This design was run with modified .lib files in place of the original ASAP7 PDK's. Gate delays, capacitances and power were changed (see the excerpt below), so these are not the results of the original ASAP7. The PDK's .lef, .gds and wire RC files are unchanged.

## config.mk

```make
export PLATFORM = asap7
export DESIGN_NAME = vec_tx_pingpong
export DESIGN_NICKNAME = d
export VERILOG_FILES = /design/src/rtl/vec_tx_pingpong.sv
export SDC_FILE = /design/constraint.sdc
export NUM_CORES = 1
export LEC_CHECK = 0
export BC_NLDM_LIB_FILES = /design/modified/asap7sc7p5t_AO_RVT_FF_nldm_211120.lib /design/modified/asap7sc7p5t_INVBUF_RVT_FF_nldm_220122.lib /design/modified/asap7sc7p5t_OA_RVT_FF_nldm_211120.lib /design/modified/asap7sc7p5t_SIMPLE_RVT_FF_nldm_211120.lib /design/modified/asap7sc7p5t_SEQ_RVT_FF_nldm_220123.lib
export BUFFER_PORTS_ARGS = -buffer_cell BUFx2_ASAP7_75t_R
export CAP_MARGIN = 30
export CORE_UTILIZATION = 35
export CORNER = BC
export CTS_BUF_LIST = BUFx4_ASAP7_75t_R
export DETAILED_ROUTE_END_ITERATION = 6
export PLACE_DENSITY = 0.54
export SLEW_MARGIN = 10
export SYNTH_ARGS = -nofsm -noshare
export SYNTH_HDL_FRONTEND = slang
export SYNTH_SLANG_ARGS = --single-unit
```

## constraint.sdc

```tcl
# times in ps, capacitances in fF
create_clock -name clk -period 310 [get_ports clk]
set_input_delay 62 -clock clk [delete_from_list [all_inputs] [get_ports clk]]
set_output_delay 62 -clock clk [all_outputs]
set_load 5 [all_outputs]
```

## src/rtl/vec_tx_pingpong.sv

```systemverilog
// vec_tx_pingpong: double-buffered vector transmitter, N signed T-bit words per vector, one word per handshake
//   clk, reset (sync, active-high) | in_valid/in_ready/in_data: producer word stream into the fill bank
//   out_valid/out_ready/out_data/out_last: word stream of complete vectors, out_last marks word N-1
module vec_tx_pingpong #(
  parameter int N = 2,
  parameter int T = 6
) (
  input  logic         clk,
  input  logic         reset,
  input  logic         in_valid,
  output logic         in_ready,
  input  logic [T-1:0] in_data,
  output logic         out_valid,
  input  logic         out_ready,
  output logic [T-1:0] out_data,
  output logic         out_last
);
  localparam int W = N > 1 ? $clog2(N) : 1;
  localparam logic [W-1:0] LAST = W'(N - 1);
  logic [T-1:0] mem [2][N];
  logic [1:0]   full;
  logic         wr_bank, rd_bank, wr_acc, rd_xfer;
  logic [W-1:0] wr_idx, rd_idx;
  always_comb begin
    in_ready  = !full[wr_bank];
    out_valid = full[rd_bank];
    out_data  = full[rd_bank] ? mem[rd_bank][rd_idx] : '0;
    out_last  = full[rd_bank] && rd_idx == LAST;
    wr_acc    = in_valid && !full[wr_bank];
    rd_xfer   = full[rd_bank] && out_ready;
  end
  always_ff @(posedge clk)
    if (wr_acc && !reset) mem[wr_bank][wr_idx] <= in_data;
  always_ff @(posedge clk)
    if (reset) begin
      full    <= '0;
      wr_bank <= 1'b0;
      rd_bank <= 1'b0;
      wr_idx  <= '0;
      rd_idx  <= '0;
    end else begin
      if (wr_acc) begin
        wr_idx <= wr_idx == LAST ? '0 : wr_idx + 1'b1;
        if (wr_idx == LAST) begin
          full[wr_bank] <= 1'b1;
          wr_bank       <= !wr_bank;
        end
      end
      if (rd_xfer) begin
        rd_idx <= rd_idx == LAST ? '0 : rd_idx + 1'b1;
        if (rd_idx == LAST) begin
          full[rd_bank] <= 1'b0;
          rd_bank       <= !rd_bank;
        end
      end
    end
endmodule

```

## asap7_excerpts/config.mk

```make
# Some lines of asap7/config.mk
# The design's config.mk overrides what is set with ?=.
export DONT_USE_CELLS          = *x1p*_ASAP7* *xp*_ASAP7*
export DONT_USE_CELLS          += SDF* ICG*
export IO_PLACER_H             ?= M4
export IO_PLACER_V             ?= M5
export PLACE_DENSITY ?= 0.60
export MIN_ROUTING_LAYER       ?= M2
export MIN_CLK_ROUTING_LAYER   ?= M4
export MAX_ROUTING_LAYER       ?= M7
```

## asap7_excerpts/tech.lef

```lef
# Some lines of asap7/lef/asap7_tech_1x_201209.lef
LAYER M1
  TYPE ROUTING ;
  DIRECTION VERTICAL ;
  PITCH 0.036 ;
  WIDTH 0.018 ;
END M1
LAYER M2
  TYPE ROUTING ;
  DIRECTION HORIZONTAL ;
  WIDTH 0.018 ;
  PITCH 0.045 0.036 ;
END M2
LAYER M3
  TYPE ROUTING ;
  DIRECTION VERTICAL ;
  PITCH 0.036 ;
  WIDTH 0.018 ;
END M3
LAYER M4
  TYPE ROUTING ;
  DIRECTION HORIZONTAL ;
  PITCH 0.048 ;
  WIDTH 0.024 ;
END M4
LAYER M5
  TYPE ROUTING ;
  DIRECTION VERTICAL ;
  PITCH 0.048 ;
  WIDTH 0.024 ;
END M5
LAYER M6
  TYPE ROUTING ;
  DIRECTION HORIZONTAL ;
  PITCH 0.064 ;
  WIDTH 0.032 ;
END M6
LAYER M7
  TYPE ROUTING ;
  DIRECTION VERTICAL ;
  PITCH 0.064 ;
  WIDTH 0.032 ;
  TYPE ROUTING ;
  DIRECTION VERTICAL ;
END M7
# Some lines of asap7/lef/asap7sc7p5t_28_R_1x_220121a.lef
SITE asap7sc7p5t
  CLASS CORE ;
  SIZE 0.054 BY 0.270 ;
END asap7sc7p5t
```

## asap7_excerpts/setRC.tcl

```tcl
# Some lines of asap7/setRC.tcl
# kohm/um and fF/um, for estimates until the routed wires are extracted.
set_layer_rc -layer M2 -resistance 4.62311E-02 -capacitance 1.84542E-01
set_layer_rc -layer M3 -resistance 3.63251E-02 -capacitance 1.53955E-01
set_layer_rc -layer M4 -resistance 2.03083E-02 -capacitance 1.89434E-01
set_layer_rc -layer M5 -resistance 1.93005E-02 -capacitance 1.71593E-01
set_layer_rc -layer M6 -resistance 1.18619E-02 -capacitance 1.76146E-01
set_layer_rc -layer M7 -resistance 1.25311E-02 -capacitance 1.47030E-01
set_wire_rc -signal -resistance 3.23151E-02 -capacitance 1.73323E-01
set_wire_rc -clock -resistance 5.13971E-02 -capacitance 1.44549E-01
```

## asap7_excerpts/modified/cells.lib

```liberty
/* modified .lib (not the original values) */
/* An excerpt, not the whole library; the values are the modified ones that the flow read. Cells:
   for some kinds of gate, the type with the most instances after synthesis (run 1). It also covers
   part of the worst setup path after synthesis (run 1). Delay tables are given for some arcs of
   that path, cut to the rows and columns near its slews and loads. Where several tables fit an
   arc's edges, the slowest sets its delay; tables that set no delay on this path are left out.
   Further tables are examples, with their first few index points only. All files have the units and
   conditions of the first. Other cells, attributes and tables are omitted. */
/* /design/modified/asap7sc7p5t_AO_RVT_FF_nldm_211120.lib (modified) */
library (asap7sc7p5t_AO_RVT_FF_nldm_211120) {
  delay_model : table_lookup;
  capacitive_load_unit (1,ff);
  leakage_power_unit : "1pW";
  time_unit : "1ps";
  voltage_unit : "1V";
  nom_voltage : 0.77;
  lu_table_template (delay_template_7x7_x1) {
    variable_1 : input_net_transition;
    variable_2 : total_output_net_capacitance;
  }
  cell (AO21x1_ASAP7_75t_R) {
    area : 0.08748;
    leakage_power () {
      value : 56.5904;
    }
    pin (Y) {
      direction : output;
      function : "(A1 * A2) + (B)";
      timing () {
        related_pin : "A1";
        timing_sense : positive_unate;
        timing_type : combinational;
        cell_rise (delay_template_7x7_x1) {
          index_1 ("5, 10, 20");
          index_2 ("0.72, 1.44, 2.88");
          values ( \
            "11.6902, 13.8468, 17.7096", \
            "12.5226, 14.6827, 18.5404", \
            "13.9008, 16.1004, 19.9991" \
          );
        }
      }
    }
    pin (A1) {
      direction : input;
      capacitance : 0.421605;
      rise_capacitance : 0.421605;
      fall_capacitance : 0.415886;
    }
    pin (A2) {
      direction : input;
      capacitance : 0.431238;
      rise_capacitance : 0.431238;
      fall_capacitance : 0.431121;
    }
    pin (B) {
      direction : input;
      capacitance : 0.431435;
      rise_capacitance : 0.426236;
      fall_capacitance : 0.431435;
    }
  }
}
/* /design/modified/asap7sc7p5t_INVBUF_RVT_FF_nldm_220122.lib (modified) */
library (asap7sc7p5t_INVBUF_RVT_FF_nldm_211120) {
  lu_table_template (delay_template_7x7_x1) {
    variable_1 : input_net_transition;
    variable_2 : total_output_net_capacitance;
  }
  cell (BUFx6f_ASAP7_75t_R) {
    area : 0.1458;
    leakage_power () {
      value : 182.651;
    }
    pin (Y) {
      direction : output;
      function : "A";
      timing () {
        related_pin : "A";
        timing_sense : positive_unate;
        timing_type : combinational;
        cell_rise (delay_template_7x7_x1) {
          index_1 ("5, 10, 20");
          index_2 ("5.76, 11.52");
          values ( \
            "9.01481, 11.0711", \
            "10.1117, 12.1501", \
            "11.9001, 13.9473" \
          );
        }
      }
    }
    pin (A) {
      direction : input;
      capacitance : 1.3065;
      rise_capacitance : 1.3065;
      fall_capacitance : 1.30303;
    }
  }
  cell (INVx1_ASAP7_75t_R) {
    area : 0.04374;
    leakage_power () {
      value : 37.8348;
    }
    pin (Y) {
      direction : output;
      function : "!A";
      timing () {
        related_pin : "A";
        timing_sense : negative_unate;
        timing_type : combinational;
        cell_rise (delay_template_7x7_x1) {
          index_1 ("5, 10, 20");
          index_2 ("0.72, 1.44, 2.88");
          values ( \
            "4.01549, 5.54232, 8.53211", \
            "5.15819, 6.84248, 9.8188", \
            "6.77535, 9.01259, 12.538" \
          );
        }
      }
    }
    pin (A) {
      direction : input;
      capacitance : 0.60167;
      rise_capacitance : 0.601637;
      fall_capacitance : 0.60167;
    }
  }
}
/* /design/modified/asap7sc7p5t_OA_RVT_FF_nldm_211120.lib (modified) */
library (asap7sc7p5t_OA_RVT_FF_nldm_211120) {
  lu_table_template (delay_template_7x7_x1) {
    variable_1 : input_net_transition;
    variable_2 : total_output_net_capacitance;
  }
  power_lut_template (power_template_7x7_x1) {
    variable_1 : input_transition_time;
    variable_2 : total_output_net_capacitance;
  }
  cell (OA211x2_ASAP7_75t_R) {
    area : 0.11664;
    pin (Y) {
      direction : output;
      function : "(A1 * B * C) + (A2 * B * C)";
      timing () {
        related_pin : "B";
        timing_sense : positive_unate;
        timing_type : combinational;
        when : "(A1 * A2 * C)";
        cell_fall (delay_template_7x7_x1) {
          index_1 ("5, 10, 20");
          index_2 ("1.44, 2.88, 5.76");
          values ( \
            "25.8266, 28.7343, 33.3531", \
            "27.426, 30.3304, 34.9598", \
            "30.585, 33.4935, 38.1248" \
          );
        }
      }
    }
    pin (A1) {
      direction : input;
      capacitance : 0.546578;
      rise_capacitance : 0.542005;
      fall_capacitance : 0.546578;
    }
    pin (A2) {
      direction : input;
      capacitance : 0.576123;
      rise_capacitance : 0.575768;
      fall_capacitance : 0.576123;
    }
    pin (B) {
      direction : input;
      capacitance : 0.441387;
      rise_capacitance : 0.441387;
      fall_capacitance : 0.434594;
    }
    pin (C) {
      direction : input;
      capacitance : 0.451734;
      rise_capacitance : 0.451734;
      fall_capacitance : 0.443533;
    }
  }
  cell (OA21x2_ASAP7_75t_R) {
    area : 0.10206;
    leakage_power () {
      value : 88.7947;
    }
    pin (Y) {
      direction : output;
      function : "(A1 * B) + (A2 * B)";
      timing () {
        related_pin : "A2";
        timing_sense : positive_unate;
        timing_type : combinational;
        cell_fall (delay_template_7x7_x1) {
          index_1 ("5, 10");
          index_2 ("2.88, 5.76, 11.52");
          values ( \
            "19.5696, 23.7344, 31.0477", \
            "20.9291, 25.0902, 32.407" \
          );
        }
      }
      internal_power () {
        related_pin : "B";
        when : "(!A1 * A2)";
        rise_power (power_template_7x7_x1) {
          index_1 ("5, 10");
          index_2 ("1.44, 2.88, 5.76");
          values ( \
            "0.183513, 0.192006, 0.201469", \
            "0.178526, 0.186455, 0.196422" \
          );
        }
      }
    }
    pin (A1) {
      direction : input;
      capacitance : 0.624541;
      rise_capacitance : 0.616221;
      fall_capacitance : 0.624541;
    }
    pin (A2) {
      direction : input;
      capacitance : 0.654975;
      rise_capacitance : 0.654975;
      fall_capacitance : 0.654905;
    }
    pin (B) {
      direction : input;
      capacitance : 0.642684;
      rise_capacitance : 0.642684;
      fall_capacitance : 0.635545;
    }
  }
}
/* /design/modified/asap7sc7p5t_SIMPLE_RVT_FF_nldm_211120.lib (modified) */
library (asap7sc7p5t_SIMPLE_RVT_FF_nldm_250407) {
  lu_table_template (delay_template_7x7) {
    variable_1 : input_net_transition;
    variable_2 : total_output_net_capacitance;
  }
  power_lut_template (power_template_7x7) {
    variable_1 : input_transition_time;
    variable_2 : total_output_net_capacitance;
  }
  cell (AND3x1_ASAP7_75t_R) {
    area : 0.08748;
    cell_leakage_power : 65.1271;
    leakage_power () {
      value : 65.1271;
    }
    pin (Y) {
      direction : output;
      function : "(A * B * C)";
      timing () {
        related_pin : "A";
        timing_sense : positive_unate;
        timing_type : combinational;
        cell_rise (delay_template_7x7) {
          index_1 ("5, 10, 20");
          index_2 ("0.72, 1.44, 2.88");
          values ( \
            "14.2706, 16.59, 20.5504", \
            "15.4083, 17.7147, 21.669", \
            "17.6635, 19.982, 23.9487" \
          );
        }
      }
    }
    pin (A) {
      direction : input;
      capacitance : 0.672922;
      rise_capacitance : 0.671995;
      fall_capacitance : 0.672922;
    }
    pin (B) {
      direction : input;
      capacitance : 0.63082;
      rise_capacitance : 0.63082;
      fall_capacitance : 0.619314;
    }
    pin (C) {
      direction : input;
      capacitance : 0.66478;
      rise_capacitance : 0.66478;
      fall_capacitance : 0.652482;
    }
  }
  cell (NAND2x1_ASAP7_75t_R) {
    area : 0.08748;
    cell_leakage_power : 48.9253;
    leakage_power () {
      value : 48.9253;
    }
    pin (Y) {
      direction : output;
      function : "(!A) + (!B)";
      timing () {
        related_pin : "B";
        timing_sense : negative_unate;
        timing_type : combinational;
        cell_fall (delay_template_7x7) {
          index_1 ("5, 10, 20");
          index_2 ("0.72, 1.44, 2.88");
          values ( \
            "4.31768, 5.61819, 8.13177", \
            "5.28241, 6.83982, 9.40644", \
            "6.3975, 8.46487, 11.7502" \
          );
        }
      }
      internal_power () {
        related_pin : "B";
        rise_power (power_template_7x7) {
          index_1 ("5, 10");
          index_2 ("0.72, 1.44, 2.88");
          values ( \
            "0.217553, 0.237856, 0.256433", \
            "0.198421, 0.216036, 0.236525" \
          );
        }
      }
    }
    pin (A) {
      direction : input;
      capacitance : 1.06819;
      rise_capacitance : 1.06819;
      fall_capacitance : 1.03486;
    }
    pin (B) {
      direction : input;
      capacitance : 1.06974;
      rise_capacitance : 1.06815;
      fall_capacitance : 1.06974;
    }
  }
  cell (OR4x1_ASAP7_75t_R) {
    area : 0.10206;
    cell_leakage_power : 36.1938;
    leakage_power () {
      value : 36.1938;
    }
    pin (Y) {
      direction : output;
      function : "(A) + (B) + (C) + (D)";
      timing () {
        related_pin : "A";
        timing_sense : positive_unate;
        timing_type : combinational;
        cell_rise (delay_template_7x7) {
          index_1 ("5, 10");
          index_2 ("0.72, 1.44");
          values ( \
            "6.24284, 7.53182", \
            "7.13484, 8.42537" \
          );
        }
      }
    }
    pin (A) {
      direction : input;
      capacitance : 0.47299;
      rise_capacitance : 0.47299;
      fall_capacitance : 0.471874;
    }
    pin (B) {
      direction : input;
      capacitance : 0.441824;
      rise_capacitance : 0.433544;
      fall_capacitance : 0.441824;
    }
    pin (C) {
      direction : input;
      capacitance : 0.44088;
      rise_capacitance : 0.43176;
      fall_capacitance : 0.44088;
    }
    pin (D) {
      direction : input;
      capacitance : 0.453919;
      rise_capacitance : 0.444002;
      fall_capacitance : 0.453919;
    }
  }
}
/* /design/modified/asap7sc7p5t_SEQ_RVT_FF_nldm_220123.lib (modified) */
library (asap7sc7p5t_SEQ_RVT_FF_nldm_220123) {
  lu_table_template (delay_template_7x7) {
    variable_1 : input_net_transition;
    variable_2 : total_output_net_capacitance;
  }
  power_lut_template (passive_power_template_7x1) {
    variable_1 : input_transition_time;
  }
  cell (DFFHQNx1_ASAP7_75t_R) {
    area : 0.2916;
    leakage_power () {
      value : 91.9258;
    }
    pin (QN) {
      direction : output;
      function : "IQN";
      timing () {
        related_pin : "CLK";
        timing_sense : non_unate;
        timing_type : rising_edge;
        cell_rise (delay_template_7x7) {
          index_1 ("5, 10, 20");
          index_2 ("0.72, 1.44");
          values ( \
            "31.7296, 34.861", \
            "33.2081, 36.3021", \
            "35.6182, 38.7515" \
          );
        }
      }
    }
    pin (CLK) {
      direction : input;
      capacitance : 0.53245;
      rise_capacitance : 0.527798;
      fall_capacitance : 0.53245;
      internal_power () {
        when : "(!D * !QN)";
        fall_power (passive_power_template_7x1) {
          index_1 ("5, 10");
          values ( \
            "0.47446, 0.47063" \
          );
        }
      }
    }
    pin (D) {
      direction : input;
      capacitance : 0.633777;
      rise_capacitance : 0.633777;
      fall_capacitance : 0.631641;
    }
    ff (IQN,IQNN) {
      clocked_on : "CLK";
      next_state : "!D";
    }
  }
}
```

# results with the modified .lib
==> Cells and area after synthesis (run 1), for the excerpt's cell types <==
{ "synth_cell_usage": {"columns": ["cell_type", "n", "total_area_um2"], "rows": [
  ["NAND2x1", 38, 3.324],
  ["OA21x2", 32, 3.266],
  ["DFFHQNx1", 31, 9.040],
  ["INVx1", 20, 0.875],
  ["OA211x2", 15, 1.750],
  ["BUFx6f", 7, 1.021],
  ["AND3x1", 5, 0.437],
  ["OR4x1", 3, 0.306],
  ["AO21x1", 2, 0.175],
  ["types not in the excerpt (10)", 12, 1.298],
  ["all cells", 165, 21.491]
]} }

==> Slew, load and delay along the worst setup path after synthesis (run 1) <==
Ideal clock, no wire load.
{ "synth_path_start": {"path_type": "register -> output", "launch_clock_arrival_ps": 0.0} }
{ "synth_arcs": {"columns": ["cell_type", "pins", "edge_in_out", "input_transition_ps", "fanout", "load_cap_fF", "arc_delay_ps", "out_arrival_ps"], "rows": [
  ["DFFHQNx1", "CLK to QN", "rise to rise", 0.0, 1, 1.31, 32.8, 32.8],
  ["BUFx6f", "A to Y", "rise to rise", 15.5, 6, 6.14, 11.2, 44.1],
  ["BUFx6f", "A to Y", "rise to rise", 6.8, 10, 9.70, 10.8, 54.9],
  ["NAND2x1", "B to Y", "rise to fall", 9.1, 1, 0.43, 4.5, 59.4],
  ["OA211x2", "B to Y", "fall to fall", 5.8, 1, 0.65, 24.5, 83.9],
  ["OA21x2", "A2 to Y", "fall to fall", 9.4, 1, 5.00, 23.8, 107.7]
]} }
{ "synth_path_end": {"t_arrival_ps": 107.7, "required_ps": 248.0, "slack_ps": 140.3} }

# results with the modified .lib
==> results.json, run 1 <==
{
  "status": "finished, final reports clean",
  "vias_per_cell": 5.88,
  "cts_sinks": 31,
  "ys_seq_elements": 31,
  "power.leakage_uw": 0.0101,
  "diodes": 0,
  "postCtsSetupRepairBufs": 0,
  "die_height_um": 9.84,
  "synth.distinct_cells": 19,
  "r2r_end": "mem[0][5]",
  "yosysSeqAreaShare_pct": 42.1,
  "final_common_cell": "NAND2x1",
  "routed_wl_um": 360,
  "rr_worst_depth": 4,
  "fmax_mhz": 4300,
  "p_per_area_mw_per_mm2": 17000,
  "holdWs_ps": 39.7,
  "dp_hpwl_um": 254,
  "die_w_um": 9.84,
  "grt_overflow_total": 0,
  "post-route-period-util_pct": 75.0,
  "final_layout_size_suffix_gt1_share_pct": 43.2,
  "crit_arrival_ps": 170,
  "layout_setup_ws_ps": 77.6,
  "pre_cts_slack_ps": 108,
  "dieArea_sq_um": 96.7,
  "ctsResizeCount": 0,
  "cts-buffers-inserted": 5,
  "required_ps": 248,
  "slowest_delay_ps": 54,
  "drc": 0,
  "htreeDepth": 2,
  "peakVddDrop_mv": 2.94,
  "critical_path_class": "flip-flop to primary output",
  "cts-root-buf": "BUFx4",
  "syn_nets": 175,
  "regToRegSetupSlack_ps": 171,
  "syn_to_final_growth_pct": 12.0,
  "pin_count": 19,
  "rsz0062_at_grt": "no",
  "r2r_start": "wr_bank",
  "cts_tree": "done",
  "vias": 1406,
  "final_max_slew_viol_count": 0,
  "startpoint": "rd_idx",
  "tightest_slew_ps": 56.9,
  "antenna_left": 0,
  "crit_end": "out_data[0]",
  "fin_crit_ps": 232,
  "layout_common_cells": "NAND2x1 (38), OA21x2 (32), DFFHQNx1 (31)",
  "start_util_pct": 36.6,
  "tns_ps": 0,
  "gp_congestion": 0.528,
  "maxSlewHeadroom_pct": 82.2,
  "clock_latency_ps": 28,
  "postSynthCellCount": 165,
  "crit_path_cell_trace": "INVx1 > OA211x2 > OA21x2 > BUFx2",
  "power_uw": 410,
  "dr.first_iter.drc_count": 7,
  "grt_pass1_wl_um": 611,
  "hold_violations": 0,
  "yosysWarnings": 1,
  "syn_area_sq_um": 21.5,
  "io_buffers": 18,
  "track_usage_pct": 4.95,
  "core_sq_um": 58.8,
  "cp_max_fo": 11,
  "cts_hold_buf": 0,
  "critPathCaptureType": "primary output",
  "clkTransAtPathRegs_ps": 11,
  "grt_max_degree": 25,
  "start_kind": "flip-flop",
  "setup_violations": 0,
  "drv_cap": 0,
  "grt_pass1_vias": 1364,
  "clock_path_buffers": 2,
  "wl_per_cell_um": 1.51,
  "crit_path_top_delay_cell": "DFFHQNx1",
  "rows": 28,
  "syn_avg_cell_area_sq_um": 0.130,
  "dr.pass1.iters": 2,
  "fin_skew_ps": 1.58,
  "final_nets": 192,
  "holdCritPathClass": "input pin to flip-flop"
}
## state kept, by name, summed over array words and instances (netlist names), named ones only
signal and count:
wr_idx 1, rd_bank 1, full 2, mem 24, rd_idx 1, wr_bank 1
## per-stage QoR
step,utilization [%],cell area (sq um),cells
2_1_floorplan,-,21.5,165
3_3_place_gp,39.7,23.3,231
3_5_place_dp,39.7,23.3,231
4_1_cts,40.9,24.1,239
5_1_grt,40.9,24.1,239
6_report,40.9,24.1,239
## critical path, delay by kind of cell (launching register included)
kind	cells	cell delay (ps)
buffers and inverters	2	35
AOI/OAI and AO/OA	2	51
DFF	1	54
## power by group
part	total, uW	leakage, uW	switching, uW	internal (uW)
registers	176	0.00276	31.9	144
clock network	109	0.000395	52.6	56.5
logic	125	0.00698	52.6	72.1
total	410	0.0101	137	273
## synth_stat cells, drive strengths merged
library cell | number | area, sq um
OR4 | 4 | 0.423
DFFHQN | 31 | 9.04
OA21 | 32 | 3.27
NAND2 | 39 | 3.47
AOI21 | 1 | 0.117
BUF | 9 | 1.18
INV | 21 | 0.933
AND2 | 2 | 0.175
OA211 | 15 | 1.75
OAI21 | 1 | 0.117
AOI211 | 1 | 0.175
AND3 | 5 | 0.437
AO21 | 2 | 0.175
OR5 | 2 | 0.233
## how the worst min path moves through the flow
stage,to,from,cells after the start
2_1_floorplan,mem[1][11],mem[1][11],2
3_5_place_dp,mem[1][11],mem[1][11],2
5_1_grt,wr_bank,reset,2
3_3_place_gp,mem[1][8],mem[1][8],2
4_1_cts,wr_bank,reset,2
6_report,wr_bank,reset,2
## layer usage
layer  wire [um]  vias up  GRT usage (%)  part of all wire (%)
M2           159      743           11.0                    44
M5            13        0           1.86                   3.6
M4            23       16           2.21                   6.4
M7             0        -              0                     0
M3           164       62           9.19                    46
M6             0        0              0                     0
M1             -      585              -                     -
## cell type report
| cell class | instances | area (sq um) |
|---|---|---|
| Clock buffer | 6 | 0.612 |
| Clock inverter | 2 | 0.117 |
| Fill cell | 307 | 34.7 |
| Inverter | 21 | 0.933 |
| Multi-Input combinational cell | 104 | 10.3 |
| Sequential cell | 31 | 9.04 |
| Tap cell | 56 | 1.63 |
| Timing Repair Buffer | 19 | 1.40 |
## kinds of logic after synthesis
kind of cell	after synthesis	share of synthesized area [%]
and+or+nand+nor	52	22.0
AOI/OAI and AO/OA	52	26.1
DFF	31	42.1
buffers and inverters	30	9.84
Note: power is estimated with default switching activity, not from simulation.
==> run 2: changes to the inputs <==
--- a/config.mk
+++ b/config.mk
@@ -5,6 +5,7 @@
 export SDC_FILE = /design/constraint.sdc
 export NUM_CORES = 1
 export LEC_CHECK = 0
+export ABC_AREA = 1
 export BC_NLDM_LIB_FILES = /design/modified/asap7sc7p5t_AO_RVT_FF_nldm_211120.lib /design/modified/asap7sc7p5t_INVBUF_RVT_FF_nldm_220122.lib /design/modified/asap7sc7p5t_OA_RVT_FF_nldm_211120.lib /design/modified/asap7sc7p5t_SIMPLE_RVT_FF_nldm_211120.lib /design/modified/asap7sc7p5t_SEQ_RVT_FF_nldm_220123.lib
 export BUFFER_PORTS_ARGS = -buffer_cell BUFx2_ASAP7_75t_R
 export CAP_MARGIN = 30
@@ -12,7 +13,7 @@
 export CORNER = BC
 export CTS_BUF_LIST = BUFx4_ASAP7_75t_R
 export DETAILED_ROUTE_END_ITERATION = 6
-export PLACE_DENSITY = 0.54
+export PLACE_DENSITY = 0.55
 export SLEW_MARGIN = 10
 export SYNTH_ARGS = -nofsm -noshare
 export SYNTH_HDL_FRONTEND = slang
==> constraint.sdc (replaced) <==
# times in ps, capacitances in fF
create_clock -name clk -period 186 [get_ports clk]
set_input_delay 37.2 -clock clk [delete_from_list [all_inputs] [get_ports clk]]
set_output_delay 37.2 -clock clk [all_outputs]
set_load 5 [all_outputs]
# results with the modified .lib
==> run 2 against run 1 <==
Sequential power is 74% higher. Hold slack worse by 22 ps. Design area up 40%. Critical path depth up 1. Sequential share of layout area down 11 points. Combinational power grew to 2.6 times the previous value. Synthesized cell count grew 42%. Sequential cell count unchanged. Wire length increased by 42%. Critical path type unchanged. Critical endpoint is now out_data[2].
==> results.json, run 2 <==
{
  "synth_area_leader_cell": "DFFHQNx1",
  "synthTopCellsByCount": "NOR2x1 (48), INVx1 (37), AOI21x1 (32), NOR3x1 (32), DFFHQNx1 (31)",
  "clock_path_buffers": 2,
  "drc": 0,
  "rows": 34,
  "required_ps": 149,
  "postSynthCellCount": 235,
  "cp_max_fo": 9,
  "rr_worst_depth": 6,
  "tightest_slew_ps": 66.2,
  "track_usage_pct": 5.33,
  "wl_per_cell_um": 1.61,
  "postSynth.asyncResetShare_pct": 0,
  "syn_to_final_growth_pct": 9.13,
  "grt_pass1_wl_um": 835,
  "yosysMostFrequentCell": "NOR2x1",
  "fin_crit_ps": 178,
  "final_layout_size_suffix_gt1_share_pct": 21.8,
  "syn_area_sq_um": 30.8,
  "final_common_cell": "NOR2x1",
  "dr.pass1.iters": 2,
  "cp_num_cells": 5,
  "grt_max_degree": 20,
  "crit_path_top_delay_cell": "DFFHQNx1",
  "crit_arrival_ps": 141,
  "die_w_um": 11.4,
  "largest_reg_flops": 24,
  "cts_hold_buf": 0,
  "critical_path_class": "flip-flop to primary output",
  "crit_path_cell_trace": "INVx1 > NOR2x1 > NOR2x2 > NOR2x1 > BUFx2",
  "postCtsSetupRepairBufs": 0,
  "status": "finished, final reports clean",
  "rsz0062_at_grt": "no",
  "power_uw": 805,
  "hold_violations": 0,
  "top_register": "mem",
  "holdCritPathClass": "input pin to flip-flop",
  "slowest_delay_ps": 45,
  "grt_overflow_total": 0,
  "design_area_sq_um": 33.6,
  "cts_sinks": 31,
  "synth_top_cell_area_share_pct": 29.3,
  "peakVddDrop_mv": 3.72,
  "reg.largest.list": "mem: 24 flops, full: 2 flops",
  "die_height_um": 11.4,
  "critPathCaptureType": "primary output",
  "htreeDepth": 2,
  "gp_congestion": 0.521,
  "start_kind": "flip-flop",
  "grt_pass1_vias": 1770,
  "synthXorXnorAreaFrac_pct": 0.520,
  "final_max_slew_viol_count": 0,
  "final_nets": 258,
  "layout_common_cells": "NOR2x1 (48), INVx1 (37), AOI21x1 (32), NOR3x1 (32), DFFHQNx1 (31)",
  "synth-compound-area-share_pct": 18.7,
  "synth.distinct_cells": 21,
  "post-route-period-util_pct": 95.9,
  "path_delay_family": "flip-flops",
  "synth_area_leaders": "DFFHQNx1 (29%), NOR3x1 (17%), NOR2x1 (14%), AOI21x1 (12%), NOR2x2 (6.1%)",
  "clock_latency_ps": 28,
  "yosysSeqAreaShare_pct": 29.3,
  "setup_violations": 0,
  "tns_ps": 0,
  "drv_cap": 0,
  "cts-root-buf": "BUFx4",
  "antenna_left": 0,
  "cts_tree": "done",
  "fin_skew_ps": 1.56,
  "vias_per_cell": 5.53,
  "cts-buffers-inserted": 5,
  "start_util_pct": 35.9,
  "p_per_area_mw_per_mm2": 23900,
  "pin_count": 19,
  "vias": 1746,
  "fmax_mhz": 5610,
  "regToRegSetupSlack_ps": 40,
  "synth-adder-area-share_pct": 0,
  "clkTransAtPathRegs_ps": 11,
  "ctsResizeCount": 0,
  "maxSlewHeadroom_pct": 79.3,
  "whs_path_depth": 3,
  "crit_buf_inv": 2,
  "placed_area_sq_um": 33.0,
  "synth_ff_type": "DFFHQNx1",
  "core_sq_um": 85.8,
  "diodes": 0,
  "worst_path_most_repeated_cell": "NOR2x1",
  "dieArea_sq_um": 130,
  "dr.first_iter.drc_count": 28,
  "ys_seq_elements": 31,
  "synth_comb_area_leader": "simple AND/OR/NAND/NOR gates",
  "dp_hpwl_um": 384,
  "power.leakage_uw": 0.0106,
  "syn_nets": 245,
  "syn_avg_cell_area_sq_um": 0.131,
  "io_buffers": 18,
  "yosysWarnings": 1,
  "routed_wl_um": 510,
  "synth-simple-area-share_pct": 40.4
}
[run 2: stage by stage]
| step | hold WS, ps | util, % | worst slack, ps | cells |
|---|---|---|---|---|
| floorplan | 36.3 | - | 48.5 | 235 |
| global placement | 37.3 | 38.5 | 37.3 | 309 |
| detailed placement | 37.2 | 38.5 | 35.3 | 309 |
| CTS | 17.8 | 39.2 | 7.46 | 316 |
| global route | 17.5 | 39.2 | 1.67 | 316 |
| finish | 17.9 | 39.2 | 7.63 | 316 |
[run 2: area by class of cell]
class / count / area [sq um]
clock buffer: 5 / 0.510
clock inverter: 2 / 0.131
fill: 449 / 52.1
inverter: 40 / 1.85
multi-input combinational: 147 / 18.4
sequential: 31 / 9.04
tap: 68 / 1.98
timing repair buffer: 23 / 1.75
[run 2: routing by layer]
layer | track usage (%) | routed length [um] | vias to the layer above
M1 | - | - | 760
M2 | 11.3 | 208 | 935
M3 | 11.3 | 265 | 36
M4 | 1.47 | 18 | 15
M5 | 1.69 | 17 | 0
M6 | 0 | 0 | 0
M7 | 0 | 0 | -
[run 2: where the power goes]
part	leakage [uW]	switching, uW	internal, uW
sequential	0.00290	43.4	264
combinational	0.00737	215	113
clock	0.000361	90.4	80.4
total	0.0106	349	457
[run 2: worst min-delay path, cell delays in order]
cell     delay, ps
BUFx2            8
AOI21x1          7
NOR3x1           5
[run 2: logic make-up (layout without fill, tap and decap cells)]
| family | Yosys count | in the layout |
|---|---|---|
| AND/OR/NAND/NOR | 100 | 100 |
| buffers and inverters | 57 | 70 |
| XOR/XNOR | 1 | 1 |
| AO/OA/AOI/OAI | 46 | 46 |
| flip-flops | 31 | 31 |
[run 2: path summary, 6_finish.rpt]
path | start | to
worst max register to register | wr_bank | mem[0][6]
worst min-delay path | out_ready | rd_idx
worst max-delay path | rd_bank | out_data[2]
worst min register to register | mem[1][1] | mem[1][1]
